**src/rtl/uart_pkg.sv**
```systemverilog
// Shared UART definitions: parity modes, receiver state encoding and parity helper.
package uart_pkg;

  localparam logic [1:0] PARITY_NONE = 2'd0;
  localparam logic [1:0] PARITY_EVEN = 2'd1;
  localparam logic [1:0] PARITY_ODD  = 2'd2;

  localparam int MAX_DATA_BITS = 9;

  typedef enum logic [2:0] {
    IDLE,
    START,
    DATA,
    PARITY,
    STOP
  } rx_state_t;

  // Expected parity bit for a data word; zero-extension does not change it.
  function automatic logic parity_calc(input logic [MAX_DATA_BITS-1:0] data,
                                       input logic [1:0] mode);
    case (mode)
      PARITY_EVEN: return ^data;
      PARITY_ODD:  return ~^data;
      default:     return 1'b0;
    endcase
  endfunction

endpackage

```
**src/rtl/uart_sync2.sv**
```systemverilog
// Two-flop synchroniser for an idle-high serial line; resets to 1.
module uart_sync2 (
  input  logic clk_en_i,
  input  logic resetn_i,
  input  logic d,
  output logic q
);

  logic meta;

  always_ff @(posedge clk_en_i or negedge resetn_i) begin
    if (!resetn_i) begin
      meta <= 1'b1;
      q    <= 1'b1;
    end else begin
      meta <= d;
      q    <= meta;
    end
  end

endmodule

```
**src/rtl/uart_rx_core.sv**
```systemverilog
// Oversampling UART receiver with parity/framing status and a one-entry output buffer.
// Optional UART_RX_MAJORITY_EN: 2-of-3 majority vote on every line sample.
module uart_rx_core
  import uart_pkg::*;
#(
  parameter int DATA_BITS   = 8,
  parameter int PARITY_MODE = 0,
  parameter int STOP_BITS   = 1,
  parameter int OVERSAMPLE  = 16
) (
  input  logic                 clk_en_i,
  input  logic                 resetn_i,
  input  logic                 uart_rx_i,
  output logic [DATA_BITS-1:0] dataout_o,
  output logic                 dataout_valid_o,
  input  logic                 dataout_ready_i,
  output logic                 parity_err_o,
  output logic                 frame_err_o,
  output logic                 overrun_o
);

  localparam int PH_W        = $clog2(OVERSAMPLE);
  localparam int BC_W        = $clog2(DATA_BITS + 1);
  localparam int SYNC_STAGES = 1;
  localparam bit HAS_PAR     = (PARITY_MODE != 0);

  localparam logic [PH_W-1:0] PH_MID   = PH_W'(OVERSAMPLE / 2 - 1);
  localparam logic [PH_W-1:0] PH_END   = PH_W'(OVERSAMPLE - 1);
  localparam logic [BC_W-1:0] BC_DLAST = BC_W'(DATA_BITS - 1);
  localparam logic [BC_W-1:0] BC_SLAST = BC_W'(STOP_BITS - 1);

  if (DATA_BITS < 5 || DATA_BITS > MAX_DATA_BITS) begin : g_bad_data_bits
    $error("uart_rx_core: DATA_BITS must be 5..9");
  end
  if (PARITY_MODE < 0 || PARITY_MODE > 2) begin : g_bad_parity
    $error("uart_rx_core: PARITY_MODE must be 0, 1 or 2");
  end
  if (STOP_BITS < 1 || STOP_BITS > 2) begin : g_bad_stop
    $error("uart_rx_core: STOP_BITS must be 1 or 2");
  end
  if (OVERSAMPLE < 4 || OVERSAMPLE > 64) begin : g_bad_os
    $error("uart_rx_core: OVERSAMPLE must be 4..64");
  end

  logic rx_s;
  logic smp;

  uart_sync2 u_sync (
    .clk_en_i (clk_en_i),
    .resetn_i (resetn_i),
    .d        (uart_rx_i),
    .q        (rx_s)
  );

  // The synchroniser comes out of reset holding 1s; arming waits until those
  // have flushed so a line held low through reset is never seen as high.
  logic [SYNC_STAGES:0] vld_pipe;
  logic                 sync_ok;

  always_ff @(posedge clk_en_i or negedge resetn_i) begin
    if (!resetn_i) vld_pipe <= '0;
    else           vld_pipe <= {vld_pipe[SYNC_STAGES-1:0], 1'b1};
  end

  assign sync_ok = vld_pipe[SYNC_STAGES];

`ifdef UART_RX_MAJORITY_EN
  logic [1:0] rx_hist;

  always_ff @(posedge clk_en_i or negedge resetn_i) begin
    if (!resetn_i) rx_hist <= 2'b11;
    else           rx_hist <= {rx_hist[0], rx_s};
  end

  assign smp = (rx_s & rx_hist[0]) | (rx_s & rx_hist[1]) | (rx_hist[0] & rx_hist[1]);
`else
  assign smp = rx_s;
`endif

  rx_state_t            state, state_nxt;
  logic [PH_W-1:0]      phase, phase_nxt;
  logic [BC_W-1:0]      bitcnt, bitcnt_nxt;
  logic                 armed, armed_nxt;
  logic [DATA_BITS-1:0] shift, shift_nxt;
  logic                 perr, perr_nxt;
  logic                 ferr, ferr_nxt;
  logic                 commit_q, commit_nxt;

  always_ff @(posedge clk_en_i or negedge resetn_i) begin
    if (!resetn_i) begin
      state    <= IDLE;
      phase    <= '0;
      bitcnt   <= '0;
      armed    <= 1'b0;
      shift    <= '0;
      perr     <= 1'b0;
      ferr     <= 1'b0;
      commit_q <= 1'b0;
    end else begin
      state    <= state_nxt;
      phase    <= phase_nxt;
      bitcnt   <= bitcnt_nxt;
      armed    <= armed_nxt;
      shift    <= shift_nxt;
      perr     <= perr_nxt;
      ferr     <= ferr_nxt;
      commit_q <= commit_nxt;
    end
  end

  always_comb begin
    state_nxt  = state;
    phase_nxt  = phase;
    bitcnt_nxt = bitcnt;
    armed_nxt  = armed;
    shift_nxt  = shift;
    perr_nxt   = perr;
    ferr_nxt   = ferr;
    commit_nxt = 1'b0;
    case (state)
      IDLE: begin
        if (rx_s && sync_ok) begin
          armed_nxt = 1'b1;
        end else if (armed && !rx_s) begin
          state_nxt = START;
          phase_nxt = '0;
        end
      end
      START: begin
        if (phase == PH_MID) begin
          phase_nxt = '0;
          if (smp) begin
            state_nxt = IDLE;
          end else begin
            state_nxt  = DATA;
            bitcnt_nxt = '0;
            perr_nxt   = 1'b0;
            ferr_nxt   = 1'b0;
          end
        end else begin
          phase_nxt = phase + PH_W'(1);
        end
      end
      DATA: begin
        if (phase == PH_END) begin
          phase_nxt = '0;
          for (int i = 0; i < DATA_BITS; i++)
            if (bitcnt == BC_W'(i)) shift_nxt[i] = smp;
          if (bitcnt == BC_DLAST) begin
            bitcnt_nxt = '0;
            state_nxt  = HAS_PAR ? PARITY : STOP;
          end else begin
            bitcnt_nxt = bitcnt + BC_W'(1);
          end
        end else begin
          phase_nxt = phase + PH_W'(1);
        end
      end
      PARITY: begin
        if (phase == PH_END) begin
          phase_nxt = '0;
          perr_nxt  = smp != parity_calc(MAX_DATA_BITS'(shift), 2'(PARITY_MODE));
          state_nxt = STOP;
        end else begin
          phase_nxt = phase + PH_W'(1);
        end
      end
      STOP: begin
        if (phase == PH_END) begin
          phase_nxt = '0;
          ferr_nxt  = ferr | ~smp;
          if (bitcnt == BC_SLAST) begin
            // Back to IDLE at once so the next start edge is caught mid stop bit.
            bitcnt_nxt = '0;
            state_nxt  = IDLE;
            armed_nxt  = 1'b0;
            commit_nxt = 1'b1;
          end else begin
            bitcnt_nxt = bitcnt + BC_W'(1);
          end
        end else begin
          phase_nxt = phase + PH_W'(1);
        end
      end
      default: state_nxt = IDLE;
    endcase
  end

  always_ff @(posedge clk_en_i or negedge resetn_i) begin
    if (!resetn_i) begin
      dataout_o       <= '0;
      dataout_valid_o <= 1'b0;
      parity_err_o    <= 1'b0;
      frame_err_o     <= 1'b0;
      overrun_o       <= 1'b0;
    end else begin
      overrun_o <= 1'b0;
      if (commit_q) begin
        if (!dataout_valid_o || dataout_ready_i) begin
          dataout_o       <= shift;
          parity_err_o    <= HAS_PAR & perr;
          frame_err_o     <= ferr;
          dataout_valid_o <= 1'b1;
        end else begin
          overrun_o <= 1'b1;
        end
      end else if (dataout_ready_i) begin
        dataout_valid_o <= 1'b0;
      end
    end
  end

endmodule
```
**config.mk**
```make
export PLATFORM = ihp-sg13g2
export DESIGN_NAME = uart_rx_core
export DESIGN_NICKNAME = d
export VERILOG_FILES = /design/src/rtl/uart_pkg.sv /design/src/rtl/uart_sync2.sv /design/src/rtl/uart_rx_core.sv
export SDC_FILE = /design/constraint.sdc
export NUM_CORES = 1
export LEC_CHECK = 0
export CAP_MARGIN = 20
export CORE_ASPECT_RATIO = 1.2
export CORE_UTILIZATION = 50
export CTS_CLUSTER_DIAMETER = 40
export CTS_CLUSTER_SIZE = 8
export DETAILED_ROUTE_END_ITERATION = 10
export DONT_BUFFER_PORTS = 1
export GPL_TIMING_DRIVEN = 0
export HOLD_SLACK_MARGIN = 0.12
export PLACE_DENSITY = 0.76
export SYNTH_ARGS = -nofsm -noshare
export SYNTH_HDL_FRONTEND = slang
export SYNTH_SLANG_ARGS = --single-unit
```
**constraint.sdc**
```tcl
create_clock -name clk_en_i -period 1.2 [get_ports clk_en_i]
set_input_delay 0.12 -clock clk_en_i [delete_from_list [all_inputs] [get_ports clk_en_i]]
set_output_delay 0.12 -clock clk_en_i [all_outputs]
set_load 0.01 [all_outputs]
```
Word-level counts from Yosys, hierarchy flattened
Cells that the tools add are included.

cells by class
  bitwise operators = 2
  $add $sub $neg = 2
  equal/unequal tests = 24
  reductions and logical operators = 28
  mux-type cells = 38

operators by type and width
  operator             count
  $mux 4               10
  $reduce_and 3->1     9
  $mux 3               8
  $pmux 4 s3           2
  $eq 4x3->1 const B   5
  $ne 2x2->1 const B   10
  $pmux 3 s5           1
  $mux 1               14
  $add 4x1->4 const B  2
  $eq 4x2->1 const B   2
  $reduce_and 4->1     2
  $reduce_and 8->1     1
  $eq 3x2->1 const B   2
  $reduce_bool 2->1    3
  $reduce_bool 3->1    2
  $reduce_and 5->1     1
  $eq 4x1->1 const B   1
  $eq 4x4->1 const B   1
  $logic_not 4->1      1
  $pmux 1 s2           2
  $reduce_and 2->1     2
  $eq 3x1->1 const B   1
  $eq 3x3->1 const B   1
  $logic_not 3->1      1
  other kinds (8)      10

storage, ports and cells
  logic and storage cells = 115
  output and inout port bits = 12
  bits in registers = 37

Logic depth before layout (Yosys ltp)
  word-level depth = 5
  gate-level depth with buffers = 6
  depth with buffers taken out = 4

Modules after synthesis
From an unflattened synthesis, not the netlist that was laid out.

second synthesis, totals
  cell total of the unflattened synthesis = 166
  area, all modules = 3189.6 µm²

by module, submodules not included
  module        instances  cells an instance  seq. area each (µm²)  area an instance (µm²)
  uart_rx_core  1          162                1714.6                3077.1
  uart_sync2    1          4                  98.0                  112.5

Worst setup path after synthesis
No wires, ideal clock.

  path type = flip-flop to flip-flop
  start point = register phase[3]
  end point = register shift[2]
  buffers on the path = 2
  required time = 1078 ps
  period minus slack after synthesis = 1124 ps
  arrival time = 1002 ps
  slack = 76 ps
  stages on the path, launching flop included = 7
  path through = dfrbpq_1 -> buf_8 -> nand4_1 -> or4_1 -> buf_4 -> nor4_2 -> mux2_1

between the ends
  word-level cells in the longest chain between the ends = 2

RTL lines
  what                        line                 text
  from (decl)                 uart_rx_core.sv:81   logic [PH_W-1:0] phase, phase_nxt;
  from (signal assigned)      uart_rx_core.sv:101  phase <= phase_nxt;
  $eq 4x4->1                  uart_rx_core.sv:145  if (phase == PH_END) begin
  $reduce_and 3->1 (no line)  n/a
  to (signal assigned)        uart_rx_core.sv:104  shift <= shift_nxt;
  to (decl)                   uart_rx_core.sv:84   logic [DATA_BITS-1:0] shift, shift_nxt;

Every way passes these cells.
A chain may end at the register's enable or synchronous reset.

Worst setup path after layout
  start point = register phase[3]
  end point = register shift[6]

Same word-level chain as after synthesis.

==> qor.csv <==
stage,metric,value,unit
critical_path,critPathBufInv,2,
die,taps,0,
die,coreArea,6430,µm²
route,dr.first_iter.drc_count,50,
die,io_pins,16,
timing,layout_min_cycle_time,1.18,ns
hold_path,hold_end,u_sync.q,
final_layout,fin_area,3730,µm²
power_and_ir_drop,p_per_area,896,nW/µm²
clock_network,cts.sinks,37,
timing,fin_worst_skew,0.00677,ns
synth,synth_cell_types,32,
global_route,grt_start_max_net_pins,38,
timing,tightest_slew,0.229,ns
final_layout,final_nets,212,
global_route,grt_pass1_wl,7910,µm
route,avgRoutedWirePerCell,24.0,µm
route,first_pass_iters,4,
clock_network,htree_levels,3,
synth,synth_ff_type,dfrbpq_1,
critical_path,worstPathRequired,1.31,ns
critical_path,worstRegToRegCells,6,
placed_design,dp_hpwl,3580,µm
critical_path,r2r_slack,0.02,ns
synth,syn-num-nets,180,
timing,rsz0062_at_grt,true,
final_layout,drive_gt1_frac,0.129,
critical_path,crit_type,reg2reg,
clock_network,clk_latency,0.22,ns
global_route,grt.total_usage,0.0533,
placed_design,io_buffers,0,
clock_network,cts_tree,done,
route,wirelength,5020,µm
synth,ys_ff_latch,37,
final_layout,antenna_cells,0,
route,final_antenna_net_count,0,
timing,min_period_over_period,0.980,
critical_path,cpPeakStageDelay,0.24,ns
timing,whs,0.195,ns
timing,slew_viol_final,0,
die,die_h,124,µm
route,metal4_wirelength,226,µm
hold_path,hold_path_class,reg2reg,
critical_path,critical-path-top-delay-family,simple AND/OR/NAND/NOR gates,
hold_path,min_delay_path_depth,0,
placed_design,placed_area,3370,µm²
clock_network,numCtsBuffers,9,
timing,report.final.hold_viol_count,0,
power_and_ir_drop,total_power,3.34,mW
die,die_area,13600,µm²
clock_network,cts-root-buf,buf_4,
route,drc,0,
outcome,violations,fanout limit,
global_route,grt_pass1_vias,1334,
die,die_x,109,µm
job,maxCapViolCount,0,
hold_path,worst_hold_startpoint,u_sync.meta,
route,metal2_length,2760,µm
timing,slew_headroom,0.909,
synth,syn_area_per_cell,18.8,µm²
critical_path,cp_cell_sequence,"buf_8, nand4_1, or4_1, buf_8, nor4_2, mux2_1",
clock_network,path_clk_slew,0.04,ns
timing,fmax,0.851,GHz
critical_path,slowest_stage,or4_1,
critical_path,crit_path_max_fanout,7,
final_layout,area_growth,12.8,%
critical_path,crit-reg2reg-capture,shift[6],
power_and_ir_drop,p_leak,191,nW
critical_path,worstSetupEndpointType,flop,
die,initial_core_util,0.514,
power_and_ir_drop,ir_drop,9.33,mV
timing,final.setup.tns,0,ns
outcome,status,"complete, but fails checks",
die,num_rows,23,
critical_path,cp_common_cell,buf_8,
synth,yosysSeqAreaShare,0.548,
critical_path,timing.rr.start,phase[3],
synth,syn-cell-area,3310,µm²
synth,yosys_warnings,1,
route,avgViaCountPerCell,6.54,
route,wl_metal3,2030,µm
critical_path,cp.arrival,1.28,ns
global_route,overflow,0,
clock_network,cts_buffer_depth,2,
timing,setup_violations,0,
placed_design,gp_congestion,0.473,
route,vias,1366,
timing,drv_fanout,1,
critical_path,start_kind,flop,
global_route,antenna_found_initial,0,
synth,synthCells,176,
synth_stat cells (2+ instances only):
library cell / count / area (µm²)
nor4_2: 3 / 65.3
nand2b_1: 7 / 63.5
nor2b_1: 2 / 18.1
and2_1: 3 / 27.2
a221oi_1: 2 / 29.0
o21ai_1: 16 / 145
dfrbpq_1: 37 / 1810
nor3_1: 5 / 45.4
inv_1: 12 / 65.3
nand3_1: 4 / 36.3
nor3_2: 3 / 49.0
nor4_1: 3 / 32.7
or2_1: 3 / 27.2
buf_1: 9 / 65.3
nor2_1: 11 / 79.8
nand2_1: 11 / 79.8
a22oi_1: 3 / 32.5
or4_1: 2 / 29.0
mux2_1: 21 / 381
a21oi_1: 7 / 63.5
flip-flops by register name (all words and copies together) (netlist names):
| register | count |
|---|---|
| dataout_o | 8 |
| shift | 8 |
| bitcnt | 4 |
| phase | 4 |
| state | 3 |
| vld_pipe | 2 |
| armed | 1 |
| commit_q | 1 |
| dataout_valid_o | 1 |
| ferr | 1 |
| frame_err_o | 1 |
| overrun_o | 1 |
| u_sync.meta | 1 |
| u_sync.q | 1 |
per-stage QoR:
stage | instances | utilization | worst slack (ns)
3_5_place_dp | 185 | 0.525 | -0.203
6_report | 209 | 0.580 | 0.0246
5_1_grt | 209 | 0.580 | -0.0553
4_1_cts | 200 | 0.558 | 0.00249
2_1_floorplan | 176 | - | 0.0755
3_3_place_gp | 176 | 0.514 | -0.0132
area by class of cell:
cell class                 instances  area (µm²)
clock inverter                     3        16.3
inverter                          12        65.3
sequential                        37        1820
fill                             326        2700
clock buffer                       9         131
tie                                2        14.5
buffer                            10        90.7
multi-input combinational        114        1330
timing repair buffer              22         269
cells in the final DEF, fill, tap and decap left out, drive strengths merged, types with 2 or more instances in the layout:
cell type,count
dfrbpq,37
inv,15
nand2b,7
o21ai,16
mux2,21
dlygate4sd3,3
nand3,4
and2,3
nor2,11
or2,3
nor3,8
buf,38
or4,2
nand2,11
a21oi,7
nor4,6
a221oi,2
a22oi,3
nor2b,2
worst register-to-register path: cells and delay by family, from the launching register on:
family | cells | stage delay [ns]
muxes | 1 | 0.19
buffers and inverters | 2 | 0.18
DFF | 1 | 0.21
and+or+nand+nor | 3 | 0.49
layer usage:
layer | share of wire | global-route usage
Metal5 | 0 | 0
Metal3 | 0.40 | 0.0757
Metal2 | 0.55 | 0.146
Metal4 | 0.045 | 0.00178
report_power, final:
part | internal, mW | switching [mW] | total (mW)
clock network | 0.282 | 0.273 | 0.555
logic | 0.404 | 0.429 | 0.833
registers | 1.86 | 0.0893 | 1.95
worst max-delay path by stage:
stage	start	endpoint	slack, ns	cells past startpoint
6_report	phase[3]	shift[6]	0.02	6
4_1_cts	phase[0]	shift[6]	0.002	5
3_3_place_gp	phase[3]	shift[2]	-0.01	6
5_1_grt	phase[3]	shift[6]	-0.06	6
3_5_place_dp	phase[3]	shift[6]	-0.20	7
2_1_floorplan	phase[3]	shift[2]	0.08	6
kinds of logic after synthesis:
family / after synthesis / synth area share
AND/OR/NAND/NOR: 62 / 0.187
flip-flops: 37 / 0.548
AO/OA/AOI/OAI: 29 / 0.0856
buffers and inverters: 23 / 0.0510
multiplexers: 21 / 0.115
XOR/XNOR: 2 / 0.00878
other: 2 / 0.00439
repair_timing:
action | CTS | global route
hold buffers | 2 | 2
setup endpoints to repair | 11 | 12
resized for setup | 10 | 5
setup buffers | 2 | 7
pin swaps | 3 | 4
gates cloned | 0 | 0
hold endpoints to repair | 40 | 37
(Power assumes the default switching activity.)
